==> config.mk <==
export PLATFORM = ihp-sg13g2
export DESIGN_NAME = pq_cmd_driver_flat
export DESIGN_NICKNAME = d
export VERILOG_FILES = /design/src/rtl/pq_pkg.sv /design/src/rtl/pq_cmd_driver_if.sv /design/src/rtl/pq_cmd_fifo.sv /design/src/rtl/pq_cmd_driver.sv /design/src/flat_wrapper.sv
export SDC_FILE = /design/constraint.sdc
export NUM_CORES = 1
export LEC_CHECK = 0
export BUFFER_PORTS_ARGS = -buffer_cell sg13g2_buf_1
export CELL_PAD_IN_SITES_DETAIL_PLACEMENT = 0
export CELL_PAD_IN_SITES_GLOBAL_PLACEMENT = 1
export CORE_UTILIZATION = 38
export CTS_CLUSTER_DIAMETER = 150
export DETAILED_ROUTE_END_ITERATION = 10
export GPL_TIMING_DRIVEN = 0
export PLACE_DENSITY = 0.67
export SKIP_LAST_GASP = 1
export SLEW_MARGIN = 10
export SYNTH_ARGS = -nofsm -noshare
export SYNTH_HDL_FRONTEND = slang
export SYNTH_HIERARCHICAL = 1
export SYNTH_SLANG_ARGS = --single-unit
==> constraint.sdc <==
create_clock -name clk -period 1.5 [get_ports clk]
set_input_delay 0.15 -clock clk [delete_from_list [all_inputs] [get_ports clk]]
set_output_delay 0.15 -clock clk [all_outputs]
set_load 0.05 [all_outputs]
==> src/rtl/pq_pkg.sv <==
// Shared types for the priority-queue command front-end.
// Key/value layout, opcodes and the buffered command bundle.
package pq_pkg;

  localparam int KEY_WIDTH = 8;
  localparam int VAL_WIDTH = 8;
  localparam int KV_WIDTH  = KEY_WIDTH + VAL_WIDTH;

  typedef logic [KV_WIDTH-1:0] kv_t;

  typedef enum logic [1:0] {
    OP_NOP     = 2'b00,
    OP_ENQ     = 2'b01,
    OP_DEQ     = 2'b10,
    OP_ENQ_DEQ = 2'b11
  } op_t;

  typedef struct packed {
    op_t op;
    kv_t kv;
  } cmd_t;

endpackage

==> src/rtl/pq_cmd_driver_if.sv <==
// Bus bundle between the command driver, its upstream,
// the priority queue it paces and the result consumer.
interface pq_cmd_driver_if;
  import pq_pkg::*;

  logic cmd_valid;
  logic cmd_ready;
  op_t  cmd_op;
  kv_t  cmd_kv;
  logic pq_enq;
  logic pq_deq;
  kv_t  pq_kvi;
  kv_t  pq_kvo;
  logic pq_empty;
  logic pq_full;
  logic res_valid;
  logic res_ready;
  kv_t  res_kv;
  logic busy;

  modport master (
    input  cmd_valid, cmd_op, cmd_kv,
    input  pq_kvo, pq_empty, pq_full,
    input  res_ready,
    output cmd_ready,
    output pq_enq, pq_deq, pq_kvi,
    output res_valid, res_kv, busy
  );

  modport slave (
    output cmd_valid, cmd_op, cmd_kv,
    output pq_kvo, pq_empty, pq_full,
    output res_ready,
    input  cmd_ready,
    input  pq_enq, pq_deq, pq_kvi,
    input  res_valid, res_kv, busy
  );

endinterface

==> src/rtl/pq_cmd_fifo.sv <==
// Synchronous command FIFO; pointers carry an extra
// wrap bit so full and empty are told apart.
module pq_cmd_fifo
  import pq_pkg::*;
#(
  parameter int DEPTH = 4
) (
  input  logic clk,
  input  logic rst_n,
  input  logic push,
  input  cmd_t din,
  input  logic pop,
  output cmd_t head,
  output logic full,
  output logic empty
);

  localparam int AW = $clog2(DEPTH);

  logic [AW:0] wr_ptr;
  logic [AW:0] rd_ptr;
  cmd_t        mem [DEPTH];

  assign empty = (wr_ptr == rd_ptr);
  assign full  = (wr_ptr[AW] != rd_ptr[AW]) &&
                 (wr_ptr[AW-1:0] == rd_ptr[AW-1:0]);
  assign head  = mem[rd_ptr[AW-1:0]];

  // Pointer advance and storage write.
  always_ff @(posedge clk or negedge rst_n) begin
    if (!rst_n) begin
      wr_ptr <= '0;
      rd_ptr <= '0;
      for (int i = 0; i < DEPTH; i++) begin
        mem[i] <= '0;
      end
    end else begin
      if (push) begin
        mem[wr_ptr[AW-1:0]] <= din;
        wr_ptr <= wr_ptr + 1'b1;
      end
      if (pop) begin
        rd_ptr <= rd_ptr + 1'b1;
      end
    end
  end

endmodule

==> src/rtl/pq_cmd_driver.sv <==
// Command front-end for a priority queue: buffers ops,
// paces PQ strobes and holds dequeued results.
module pq_cmd_driver
  import pq_pkg::*;
#(
  parameter int OP_SPACING = 4,
  parameter int CMD_DEPTH  = 4
) (
  input  logic clk,
  input  logic rst_n,
  pq_cmd_driver_if.master bus
);

  typedef enum logic [1:0] {
    ST_IDLE,
    ST_ISSUE,
    ST_GAP
  } state_t;

  localparam logic [3:0] GAP_INIT =
    4'((OP_SPACING > 1) ? OP_SPACING - 2 : 0);

  state_t     state;
  logic [3:0] cnt;
  cmd_t       head;
  cmd_t       din;
  logic       f_full;
  logic       f_empty;
  logic       push;
  logic       pop;
  logic       slot_free;
  logic       elig;
  logic       bypass;

  assign din.op    = bus.cmd_op;
  assign din.kv    = bus.cmd_kv;
  assign push      = bus.cmd_valid && !f_full &&
                     (bus.cmd_op != OP_NOP);
  assign pop       = elig || bypass;
  assign slot_free = !bus.res_valid || bus.res_ready;

  assign bus.cmd_ready = !f_full;
  assign bus.busy      = (state != ST_IDLE) || !f_empty;

  pq_cmd_fifo #(
    .DEPTH (CMD_DEPTH)
  ) u_fifo (
    .clk   (clk),
    .rst_n (rst_n),
    .push  (push),
    .din   (din),
    .pop   (pop),
    .head  (head),
    .full  (f_full),
    .empty (f_empty)
  );

  // Decide whether the head command may go out this cycle.
  always_comb begin
    elig   = 1'b0;
    bypass = 1'b0;
    if (state == ST_IDLE && !f_empty) begin
      unique case (head.op)
        OP_ENQ: elig = !bus.pq_full;
        OP_DEQ: elig = !bus.pq_empty && slot_free;
        OP_ENQ_DEQ: begin
          elig   = !bus.pq_empty && slot_free;
          bypass = bus.pq_empty && slot_free;
        end
        default: ;
      endcase
    end
  end

  // Issue FSM with registered strobes and spacing counter.
  always_ff @(posedge clk or negedge rst_n) begin
    if (!rst_n) begin
      state      <= ST_IDLE;
      cnt        <= '0;
      bus.pq_enq <= 1'b0;
      bus.pq_deq <= 1'b0;
      bus.pq_kvi <= '0;
    end else begin
      unique case (state)
        ST_IDLE: begin
          if (elig) begin
            bus.pq_enq <= head.op[0];
            bus.pq_deq <= head.op[1];
            bus.pq_kvi <= head.op[0] ? head.kv : '0;
            state      <= ST_ISSUE;
          end
        end
        ST_ISSUE: begin
          bus.pq_enq <= 1'b0;
          bus.pq_deq <= 1'b0;
          bus.pq_kvi <= '0;
          if (OP_SPACING == 1) begin
            state <= ST_IDLE;
          end else begin
            state <= ST_GAP;
            cnt   <= GAP_INIT;
          end
        end
        ST_GAP: begin
          if (cnt == 4'd0) begin
            state <= ST_IDLE;
          end else begin
            cnt <= cnt - 4'd1;
          end
        end
        default: state <= ST_IDLE;
      endcase
    end
  end

  // Result slot: a new load wins over a consume.
  always_ff @(posedge clk or negedge rst_n) begin
    if (!rst_n) begin
      bus.res_valid <= 1'b0;
      bus.res_kv    <= '0;
    end else if (state == ST_ISSUE && bus.pq_deq) begin
      bus.res_valid <= 1'b1;
      bus.res_kv    <= bus.pq_kvo;
    end else if (bypass) begin
      bus.res_valid <= 1'b1;
      bus.res_kv    <= head.kv;
    end else if (bus.res_ready) begin
      bus.res_valid <= 1'b0;
    end
  end

endmodule

==> src/flat_wrapper.sv <==
// flat-port wrapper written by rule: the top's interface ports become plain ports
module pq_cmd_driver_flat import pq_pkg::*;
#(
  parameter int OP_SPACING = 4,
  parameter int CMD_DEPTH  = 4
)
  (clk, rst_n, bus_cmd_valid, bus_cmd_op, bus_cmd_kv, bus_pq_kvo, bus_pq_empty, bus_pq_full, bus_res_ready, bus_cmd_ready, bus_pq_enq, bus_pq_deq, bus_pq_kvi, bus_res_valid, bus_res_kv, bus_busy);
  pq_cmd_driver_if bus_i ();
  input  logic clk;
  input  logic rst_n;
  input wire logic [$bits(bus_i.cmd_valid)-1:0] bus_cmd_valid;
  input wire logic [$bits(bus_i.cmd_op)-1:0] bus_cmd_op;
  input wire logic [$bits(bus_i.cmd_kv)-1:0] bus_cmd_kv;
  input wire logic [$bits(bus_i.pq_kvo)-1:0] bus_pq_kvo;
  input wire logic [$bits(bus_i.pq_empty)-1:0] bus_pq_empty;
  input wire logic [$bits(bus_i.pq_full)-1:0] bus_pq_full;
  input wire logic [$bits(bus_i.res_ready)-1:0] bus_res_ready;
  output wire logic [$bits(bus_i.cmd_ready)-1:0] bus_cmd_ready;
  output wire logic [$bits(bus_i.pq_enq)-1:0] bus_pq_enq;
  output wire logic [$bits(bus_i.pq_deq)-1:0] bus_pq_deq;
  output wire logic [$bits(bus_i.pq_kvi)-1:0] bus_pq_kvi;
  output wire logic [$bits(bus_i.res_valid)-1:0] bus_res_valid;
  output wire logic [$bits(bus_i.res_kv)-1:0] bus_res_kv;
  output wire logic [$bits(bus_i.busy)-1:0] bus_busy;
  assign bus_i.cmd_valid = bus_cmd_valid;
  assign bus_i.cmd_op = bus_cmd_op;
  assign bus_i.cmd_kv = bus_cmd_kv;
  assign bus_i.pq_kvo = bus_pq_kvo;
  assign bus_i.pq_empty = bus_pq_empty;
  assign bus_i.pq_full = bus_pq_full;
  assign bus_i.res_ready = bus_res_ready;
  assign bus_cmd_ready = bus_i.cmd_ready;
  assign bus_pq_enq = bus_i.pq_enq;
  assign bus_pq_deq = bus_i.pq_deq;
  assign bus_pq_kvi = bus_i.pq_kvi;
  assign bus_res_valid = bus_i.res_valid;
  assign bus_res_kv = bus_i.res_kv;
  assign bus_busy = bus_i.busy;
  pq_cmd_driver #(.OP_SPACING(OP_SPACING), .CMD_DEPTH(CMD_DEPTH)) u_core (.clk(clk), .rst_n(rst_n), .bus(bus_i));
endmodule
==> reports/results.ini, run 1 <==
[clock_tree]
cts-root-to-sink-buffers = 3
buffer_cell_driving_the_clock_tree_root = sg13g2_buf_8
cts_made_buffers = 49
later_pin_clock_latency_in_the_skew_report_ns = 0.37
cts.sink_count = 119
clkTransAtPathRegs_ns = 0.03
cts_tree = done
cts-htree-levels = 5

[yosys]
syn-cell-area_sq_mm = 0.00993
synth_area_per_cell_sq_um = 26.8
synth_top_cells_by_area = sg13g2_dfrbpq_1 59%, sg13g2_mux2_1 21%, sg13g2_mux4_1 6.9%
sequential_to_total_area_share_from_yosys_stat = 0.587
synth-warning-count = 5
syn_inst = 370
synth_most_common_cell = sg13g2_dfrbpq_1
synth_nets = 410
ys_dominant_reg_cell = sg13g2_dfrbpq_1
synthesis_stage_register_bit_count = 119
yosys.area.top_type_share = 0.587
netlist-cell-type-count = 32
synth.top_cells.by_count = 119 x sg13g2_dfrbpq_1, 114 x sg13g2_mux2_1, 20 x sg13g2_and2_1, 18 x sg13g2_mux4_1, 10 x sg13g2_buf_8
synth_top_area_cell = sg13g2_dfrbpq_1

[job]
max-cap-violations = 0

[worst_setup_path]
required_ns = 1.74
setup.worst_path.class = reg -> reg
crit_top_cell = sg13g2_buf_16
arrival_ns = 1.72
worst_path_max_fanout = 8
worst-path-buf-inv = 5
worst_path_max_delay_cell = sg13g2_mux4_1
timing.critical_path.to_type = register
cp_cell_sequence = buf_16 > mux4_1 > buf_2 > nor2b_2 > a21oi_2 > o21ai_1 > buf_4 > buf_16 > buf_16 > mux2_1
max_stage_delay_ns = 0.26
startpoint_type = register
cp_top_family = buffers and inverters

[die]
tapcell.inserted = 0
placement_rows = 42
die_x_um = 197
core_area_sq_mm = 0.0256
floorplan.initialDensity = 0.388
io_pins = 77
fp.dieH_um = 197
die_area_sq_mm = 0.0387

[drt]
detailedRoute.firstIterationViolations = 100
routed_length_on_metal2_um = 10900
wire_per_inst_um = 33.0
drt-vias-per-instance = 6.02
detailroute.wirelength.metal4_um = 177
detail_route_metal3_wl_um = 9070
detailroute.via_count = 3666
postRouteAntennaNets = 0
detail_route.drc_violations = 0
detail_route.first_pass.iterations = 4
routed_wl_um = 20100

[placed_design]
numPlacedInstances = 485
dp_worst_slack_ns = -1.12
gpl.final_weighted_congestion = 0.463
post_dp_cell_area_sq_mm = 0.0108
dp_hpwl_um = 14200
portBuffers = 76

[status]
status = complete, but fails checks
failed_checks = max-fanout violations

[timing]
slew_viol_final = 0
fin_worst_hold_slack_ns = 0.0197
final_hold_viol_count = 0
fin_setup_tns_ns = 0
setup_ws_ns = 0.0248
achievable-frequency_mhz = 678
final.period_utilization = 0.983
rsz0062_at_grt = true
max-slew-margin-rel = 0.855
fin_skew_ns = 0.00953
setup_viol_count_final = 0
fanout_violations = 1
worstMarginPinSlew_ns = 0.362
final_period_minus_worst_setup_slack_ns = 1.48

[grt]
grt_pass1_vias = 4004
pin_count_of_the_biggest_net_entering_global_routing = 17
gr-usage-all-layers = 0.0690
antenna_violations_before_repair = 0
first_pass_grt_wire_length_um = 29600
globalRouteOverflowTotal = 0

[final_layout]
drive_above_1_share = 0.192
nFillCells = 1312
postLayoutCoreUtil = 0.538
final_net_count = 642
layout-area-overhead-vs-synth_pct = 38.7
stdcell_area_sq_mm = 0.0138
finish.cell_count_without_fillers = 609
n_antenna_cell = 0

[power_and_ir_drop]
design_power_total_mw = 17.3
total_leakage_power_nw = 879
vdd_drop_max_mv = 24.7
cellPowerDensity_mw_per_mm2 = 1260

[min_path]
hold_class = in -> reg

[path summary, 6_finish.rpt]
check	startpoint	end	slack, ns	depth (start not counted)
max in group asynchronous	rst_n	u_core/bus.res_kv[2]$_DFFE_PN0P_	0.62	5
setup reg to reg	u_core/u_fifo/rd_ptr[0]$_DFFE_PN0P_	u_core/bus.pq_kvi[1]$_DFFE_PN0P_	0.02	10
hold reg to reg	u_core/u_fifo/rd_ptr[2]$_DFFE_PN0P_	u_core/u_fifo/rd_ptr[2]$_DFFE_PN0P_	0.29	1
hold / removal	bus_cmd_kv[14]	u_core/u_fifo/mem[68]$_DFFE_PN0P_	0.02	2
min in group asynchronous	rst_n	u_core/u_fifo/wr_ptr[2]$_DFFE_PN0P_	0.29	3
setup / recovery	u_core/u_fifo/rd_ptr[0]$_DFFE_PN0P_	u_core/bus.pq_kvi[1]$_DFFE_PN0P_	0.02	10
[per-layer routing]
layer	part of all wire	GRT usage	up-vias
Metal1	-	-	1922
Metal2	0.54	0.170	1727
Metal3	0.45	0.112	17
Metal4	0.0088	0	0
Metal5	0	0	-
[area by class of cell]
| type | instances | area [sq um] | area share |
|---|---|---|---|
| flip-flops and latches | 119 | 5840 | 0.424 |
| multi-input cells | 223 | 3760 | 0.273 |
| repair buffers | 183 | 2100 | 0.152 |
| clock buffers | 49 | 1500 | 0.109 |
| plain buffers | 20 | 494 | 0.0358 |
| clock inverters | 9 | 49.0 | 0.00356 |
| inverters | 6 | 34.5 | 0.00250 |
[report_power, final]
| part | switching (mW) | internal, mW |
|---|---|---|
| Combinational | 2.56 | 3.40 |
| Clock | 1.25 | 3.17 |
| Sequential | 0.548 | 6.39 |
| Total | 4.36 | 13.0 |
[cells by family (layout without fill, tap and decap cells)]
kind of cell / count (synthesis) / count (layout) / synth area share
buf+inv: 28 / 267 / 0.0378
mux: 139 / 139 / 0.291
xor+xnor: 9 / 9 / 0.0132
flops: 119 / 119 / 0.587
compound gates: 14 / 14 / 0.0137
simple gates: 61 / 61 / 0.0572
[flip-flops by register name, summed over array words and instances (netlist names)]
signal and count:
u_core/bus.pq_deq 1, u_core/bus.pq_enq 1, u_core/bus.pq_kvi 16, u_core/bus.res_kv 16, u_core/bus.res_valid 1, u_core/cnt 4, u_core/state 2, u_core/u_fifo/mem 72
u_core/u_fifo/rd_ptr 3, u_core/u_fifo/wr_ptr 3
[what timing repair did]
item / 4_1_cts / 5_1_grt
hold endpoints to repair: 16 / 17
hold buffers: 16 / 5
resized for setup: 56 / 32
setup buffers: 14 / 34
pin swaps: 6 / 6
endpoints found under the setup margin: 107 / 73
[cells in the final DEF (no fill, tap or decap), types with 3 or more instances in the layout]
cell type             instances
sg13g2_buf_1                140
sg13g2_dfrbpq_1             115
sg13g2_mux2_1               114
sg13g2_buf_8                 45
sg13g2_buf_16                34
sg13g2_dlygate4sd3_1         21
sg13g2_and2_1                20
sg13g2_mux4_1                18
sg13g2_inv_1                 14
sg13g2_nand2_1                8
sg13g2_o21ai_1                8
sg13g2_buf_2                  8
sg13g2_mux2_2                 7
sg13g2_xnor2_1                7
sg13g2_nor2_1                 6
sg13g2_or2_1                  4
sg13g2_buf_4                  4
sg13g2_dfrbpq_2               4
sg13g2_a22oi_1                3
(Power assumes the default switching activity.)
==> inputs of run 2 (changes only) <==
Settings changed: CORE_ASPECT_RATIO from default to 1.1, HOLD_SLACK_MARGIN from default to 0.03.
==> reports/results.ini, run 2 (synthesized netlist as in run 1, its figures left out) <==
[status]
status = complete, but fails checks  ; unchanged
failed_checks = max-fanout violations, negative setup slack  ; was max-fanout violations

[drt]
detailroute.wirelength.metal4_um = 241  ; was 177 um
routed_length_on_metal2_um = 11300  ; was 10,900 um
detailedRoute.firstIterationViolations = 119  ; was 100
route.top_layer_used = Metal4  ; unchanged
drt-vias-per-instance = 6.04  ; was 6.02
postRouteAntennaNets = 0  ; unchanged
routed_wl_um = 20300  ; was 20,100 um
detailroute.via_count = 3781  ; was 3,666
detail_route_metal3_wl_um = 8720  ; was 9070 um
wire_per_inst_um = 32.3  ; was 33.0 um
detail_route.first_pass.iterations = 4  ; unchanged
detail_route.drc_violations = 0  ; unchanged

[placed_design]
dp_hpwl_um = 14400  ; was 14,200 um
post_dp_cell_area_sq_mm = 0.0108  ; about the same
gpl.final_weighted_congestion = 0.471  ; was 0.463
portBuffers = 76  ; unchanged

[worst_setup_path]
startpoint_type = register  ; unchanged
worst_path_max_fanout = 4  ; was 8
arrival_ns = 1.84  ; was 1.72 ns
setup.worst_path.class = reg -> reg  ; unchanged
required_ns = 1.73  ; was 1.74 ns
regToRegSetupSlack_ns = -0.10  ; was 0.02 ns
timing.critical_path.to_type = register  ; unchanged

[power_and_ir_drop]
vdd_drop_max_mv = 9.74  ; was 24.7 mV
cellPowerDensity_mw_per_mm2 = 1250  ; was 1260 mW/mm^2
total_leakage_power_nw = 874  ; was 879 nW

[clock_tree]
cts.sink_count = 119  ; unchanged
cts_made_buffers = 49  ; unchanged
cts-root-to-sink-buffers = 3  ; unchanged
later_pin_clock_latency_in_the_skew_report_ns = 0.36  ; was 0.37 ns
cts-htree-levels = 5  ; unchanged
cts_tree = done  ; unchanged
clkTransAtPathRegs_ns = 0.02  ; was 0.03 ns
buffer_cell_driving_the_clock_tree_root = sg13g2_buf_8  ; unchanged

[timing]
final.period_utilization = 1.07  ; was 0.983
max-slew-margin-rel = 0.869  ; was 0.855
final_hold_viol_count = 0  ; unchanged
fin_skew_ns = 0.00598  ; was 0.00953 ns
slew_viol_final = 0  ; unchanged
final_period_minus_worst_setup_slack_ns = 1.60  ; was 1.48 ns
fanout_violations = 1  ; unchanged
setup_ws_ns = -0.102  ; was 0.0248 ns
setup_viol_count_final = 1  ; was 0
worstMarginPinSlew_ns = 0.330  ; was 0.362 ns
rsz0062_at_grt = true  ; unchanged
achievable-frequency_mhz = 624  ; was 678 MHz

[die]
tapcell.inserted = 0  ; unchanged
io_pins = 77  ; unchanged
floorplan.initialDensity = 0.389  ; was 0.388
fp.dieH_um = 205  ; was 197 um
core_area_sq_mm = 0.0255  ; was 0.0256 sq mm
die_x_um = 189  ; was 197 um
die_area_sq_mm = 0.0387  ; about the same
placement_rows = 44  ; was 42

[final_layout]
nFillCells = 1297  ; was 1,312
layout.cells.most_common_list = 151 x sg13g2_buf_1, 114 x sg13g2_mux2_1, 113 x sg13g2_dfrbpq_1  ; was 140 x sg13g2_buf_1, 115 x sg13g2_dfrbpq_1, 114 x sg13g2_mux2_1
drive_above_1_share = 0.185  ; was 0.192
layout_commonest_cell = sg13g2_buf_1  ; unchanged
top_regs = u_core/u_fifo/mem: 72 flops, u_core/bus.pq_kvi: 16 flops, u_core/bus.res_kv: 16 flops  ; unchanged
flip_flop_count_of_the_largest_register_all_copies_and_words_added = 72  ; unchanged
layout-area-overhead-vs-synth_pct = 38.6  ; was 38.7%
stdcell_area_sq_mm = 0.0138  ; about the same
n_antenna_cell = 0  ; unchanged
postLayoutCoreUtil = 0.539  ; was 0.538
final_net_count = 659  ; was 642
top_reg_by_flops = u_core/u_fifo/mem  ; unchanged

[grt]
pin_count_of_the_biggest_net_entering_global_routing = 17  ; unchanged
grt_pass1_vias = 4119  ; was 4,004
gr-usage-all-layers = 0.0700  ; was 0.0690
globalRouteOverflowTotal = 0  ; unchanged
first_pass_grt_wire_length_um = 30300  ; was 29,600 um
antenna_violations_before_repair = 0  ; unchanged

[job]
max-cap-violations = 0  ; unchanged

[min_path]
hold_class = in -> reg  ; unchanged

-- run 2: power breakdown --
| part | internal [mW] | switching [mW] |
|---|---|---|
| clock network | 3.17 | 1.23 |
| registers | 6.40 | 0.525 |
| logic | 3.35 | 2.60 |
| total | 12.9 | 4.35 |
-- run 2: area by class of cell --
type / instances / area (sq um) / area share
multi-input combinational: 223 / 3780 / 0.274
timing repair buffer: 201 / 2160 / 0.157
inverter: 6 / 34.5 / 0.00250
clock inverter: 9 / 49.0 / 0.00356
buffer: 19 / 399 / 0.0290
clock buffer: 49 / 1500 / 0.109
sequential: 119 / 5840 / 0.424
-- run 2: per-layer routing --
metal / global-route usage / up-vias
Metal4: 0.00243 / 0
Metal1: - / 1969
Metal3: 0.108 / 30
Metal5: 0 / -
Metal2: 0.178 / 1782
-- run 2: timing repair --
item,CTS,global route
endpoints found under the setup margin,107,71
pin swaps,10,8
endpoints found under the hold margin,67,0
hold buffers,31,0
gates resized for setup,56,26
setup buffers,24,41
-- run 2: final timing paths --
path / startpoint / cells past startpoint / to
worst max-delay path: u_core/u_fifo/wr_ptr[2]$_DFFE_PN0P_ / 14 / u_core/u_fifo/wr_ptr[0]$_DFFE_PN0P_
worst min-delay path: bus_cmd_kv[14] / 2 / u_core/u_fifo/mem[14]$_DFFE_PN0P_
worst max register to register: u_core/u_fifo/wr_ptr[2]$_DFFE_PN0P_ / 14 / u_core/u_fifo/wr_ptr[0]$_DFFE_PN0P_
worst min register to register: u_core/bus.pq_deq$_DFFE_PN0P_ / 2 / u_core/bus.pq_deq$_DFFE_PN0P_
max in group asynchronous: rst_n / 5 / u_core/u_fifo/mem[38]$_DFFE_PN0P_
min in group asynchronous: rst_n / 2 / u_core/state[1]$_DFFE_PN0P_
-- run 2: stage by stage --
step           power (mW)  std cells  hold WS, ns  TNS (ns)  setup slack, ns
2_1_floorplan        10.7        370        0.247    -0.536          -0.0595
3_3_place_gp         11.7        446        0.280   -208.39            -1.71
3_5_place_dp         11.9        482        0.289    -51.48            -1.07
4_1_cts              17.0        592       0.0380     -3.05           -0.115
5_1_grt              18.0        626       0.0403     -3.00           -0.183
6_report             17.3        626       0.0510    -0.102           -0.102
-- run 2: worst max-delay path, stage by stage, from the launching register on --
cell and delay (ns):
sg13g2_dfrbpq_2 0.19, sg13g2_xnor2_1 0.17, sg13g2_nor2_2 0.10, sg13g2_nor3_2 0.16, sg13g2_buf_2 0.12, sg13g2_buf_1 0.08, sg13g2_buf_1 0.07, sg13g2_buf_1 0.07
sg13g2_buf_1 0.07, sg13g2_buf_1 0.07, sg13g2_buf_1 0.06, sg13g2_buf_1 0.07, sg13g2_buf_1 0.07, sg13g2_buf_1 0.07, sg13g2_xor2_1 0.10
==> inputs of run 3 (changes only) <==
Settings changed: GPL_TIMING_DRIVEN 0 to default, RECOVER_POWER from default to 50, SETUP_SLACK_MARGIN from default to 0.5.
==> reports/results.ini, run 3 (synthesized netlist as in run 1, its figures left out) <==
[status]
status = complete, but fails checks  ; unchanged
failed_checks = max-fanout violations  ; was max-fanout violations, negative setup slack

[final_layout]
layout-area-overhead-vs-synth_pct = 36.8  ; was 38.6%
top_regs = u_core/u_fifo/mem: 72 flops, u_core/bus.pq_kvi: 16 flops, u_core/bus.res_kv: 16 flops  ; unchanged
nFillCells = 1314  ; was 1,297
final_net_count = 650  ; was 659
n_antenna_cell = 0  ; unchanged
drive_above_1_share = 0.188  ; was 0.185
layout.cells.most_common_list = 136 x sg13g2_buf_1, 115 x sg13g2_dfrbpq_1, 114 x sg13g2_mux2_1  ; was 151 x sg13g2_buf_1, 114 x sg13g2_mux2_1, 113 x sg13g2_dfrbpq_1
flip_flop_count_of_the_largest_register_all_copies_and_words_added = 72  ; unchanged
finish.cell_count_without_fillers = 618  ; was 626
top_reg_by_flops = u_core/u_fifo/mem  ; unchanged
stdcell_area_sq_mm = 0.0136  ; was 0.0138 sq mm
layout_commonest_cell = sg13g2_buf_1  ; unchanged

[clock_tree]
clkTransAtPathRegs_ns = 0.02  ; about the same
cts_tree = done  ; unchanged
cts_made_buffers = 49  ; unchanged
buffer_cell_driving_the_clock_tree_root = sg13g2_buf_8  ; unchanged
later_pin_clock_latency_in_the_skew_report_ns = 0.36  ; about the same
cts.sink_count = 119  ; unchanged
cts-htree-levels = 5  ; unchanged
cts-root-to-sink-buffers = 3  ; unchanged

[drt]
postRouteAntennaNets = 0  ; unchanged
detailroute.via_count = 3675  ; was 3,781
detail_route.drc_violations = 0  ; unchanged
wire_per_inst_um = 30.6  ; was 32.3 um
detail_route.first_pass.iterations = 4  ; unchanged
detailedRoute.firstIterationViolations = 167  ; was 119
routed_wl_um = 18900  ; was 20,300 um
drt-vias-per-instance = 5.95  ; was 6.04

[timing]
fin_skew_ns = 0.00455  ; was 0.00598 ns
worstMarginPinSlew_ns = 0.307  ; was 0.330 ns
achievable-frequency_mhz = 685  ; was 624 MHz
rsz0062_at_grt = true  ; unchanged
setup_viol_count_final = 0  ; was 1
fanout_violations = 1  ; unchanged
final_hold_viol_count = 0  ; unchanged
slew_viol_final = 0  ; unchanged
max-slew-margin-rel = 0.878  ; was 0.869
final.period_utilization = 0.974  ; was 1.07
final_period_minus_worst_setup_slack_ns = 1.46  ; was 1.60 ns

[grt]
gr-usage-all-layers = 0.0662  ; was 0.0700
first_pass_grt_wire_length_um = 28700  ; was 30,300 um
pin_count_of_the_biggest_net_entering_global_routing = 17  ; unchanged
antenna_violations_before_repair = 0  ; unchanged
grt_pass1_vias = 4039  ; was 4,119
globalRouteOverflowTotal = 0  ; unchanged

[placed_design]
post_dp_cell_area_sq_mm = 0.0108  ; about the same
gpl.final_weighted_congestion = 0.468  ; was 0.471
portBuffers = 76  ; unchanged
dp_hpwl_um = 13400  ; was 14,400 um
numPlacedInstances = 483  ; was 482

[worst_setup_path]
arrival_ns = 1.70  ; was 1.84 ns
timing.critical_path.to_type = register  ; unchanged
startpoint_type = register  ; unchanged
worstRegToRegCells = 14  ; unchanged
setup.worst_path.class = reg -> reg  ; unchanged
required_ns = 1.74  ; was 1.73 ns
worst_path_max_fanout = 5  ; was 4

[min_path]
min_delay_path_depth = 2  ; unchanged
hold_class = in -> reg  ; unchanged

[power_and_ir_drop]
cellPowerDensity_mw_per_mm2 = 1250  ; about the same
vdd_drop_max_mv = 27.7  ; was 9.74 mV
total_leakage_power_nw = 881  ; was 874 nW

[die]
floorplan.initialDensity = 0.389  ; unchanged
fp.dieH_um = 205  ; unchanged
die_area_sq_mm = 0.0387  ; unchanged
tapcell.inserted = 0  ; unchanged
die_x_um = 189  ; unchanged
io_pins = 77  ; unchanged
core_area_sq_mm = 0.0255  ; unchanged
placement_rows = 44  ; unchanged

[job]
max-cap-violations = 0  ; unchanged

==> run 3: path summary, 6_finish.rpt <==
check / start / to / slack [ns]
setup / recovery: u_core/u_fifo/rd_ptr[0]$_DFFE_PN0P_ / u_core/u_fifo/wr_ptr[1]$_DFFE_PN0P_ / 0.04
min in group asynchronous: rst_n / u_core/u_fifo/wr_ptr[0]$_DFFE_PN0P_ / 0.15
setup reg to reg: u_core/u_fifo/rd_ptr[0]$_DFFE_PN0P_ / u_core/u_fifo/wr_ptr[1]$_DFFE_PN0P_ / 0.04
hold reg to reg: u_core/u_fifo/wr_ptr[2]$_DFFE_PN0P_ / u_core/u_fifo/wr_ptr[2]$_DFFE_PN0P_ / 0.29
hold / removal: bus_cmd_kv[12] / u_core/u_fifo/mem[48]$_DFFE_PN0P_ / 0.04
max in group asynchronous: rst_n / u_core/u_fifo/mem[35]$_DFFE_PN0P_ / 0.74
==> run 3: repair_timing <==
action,4_1_cts,5_1_grt
endpoints found under the setup margin,116,116
hold endpoints to repair,64,1
gates resized for setup,39,18
hold buffers,33,1
setup buffers,28,14
pin swaps,6,9
==> run 3: final cells by class <==
class	count	area [sq um]	share of cell area
sequential	119	5840	0.429
timing repair buffer	211	2400	0.176
inverter	6	36.3	0.00267
clock inverter	9	49.0	0.00360
clock buffer	50	1510	0.111
multi-input combinational	223	3760	0.277
==> run 3: power by group <==
part	internal, mW	switching [mW]
combinational	3.19	2.43
sequential	6.39	0.543
clock	3.18	1.22
==> run 3: metal layers <==
| layer | global-route usage | up-vias | wire, um | share of wire |
|---|---|---|---|---|
| Metal5 | 0 | - | 0 | 0 |
| Metal2 | 0.161 | 1692 | 9870 | 0.52 |
| Metal1 | - | 1951 | - | - |
| Metal4 | 0.000464 | 0 | 285 | 0.015 |
| Metal3 | 0.109 | 32 | 8770 | 0.46 |
==> run 3: through the flow <==
stage | setup TNS (ns) | worst slack, ns | util | power [mW] | hold WS, ns
floorplan | -0.536 | -0.0595 | - | 10.8 | 0.247
global placement | 0 | 0.0675 | 0.423 | 11.8 | 0.284
detailed placement | -1.46 | -0.185 | 0.424 | 11.8 | 0.282
CTS | 0 | 0.128 | 0.525 | 16.8 | 0.00258
global route | -0.0432 | -0.0256 | 0.532 | 17.7 | 0.0407
finish | 0 | 0.0393 | 0.532 | 16.9 | 0.0434
==> run 3: worst max-delay path, stage by stage (launching register included) <==
cell and delay (ns):
sg13g2_dfrbpq_2 0.21, sg13g2_xnor2_1 0.13, sg13g2_nand2_1 0.07, sg13g2_nor2_2 0.05, sg13g2_nor3_2 0.15, sg13g2_buf_2 0.12, sg13g2_nand2_2 0.05, sg13g2_buf_1 0.08
sg13g2_buf_1 0.06, sg13g2_buf_1 0.07, sg13g2_buf_1 0.07, sg13g2_buf_1 0.06, sg13g2_buf_1 0.06, sg13g2_buf_1 0.07, sg13g2_xnor2_1 0.08
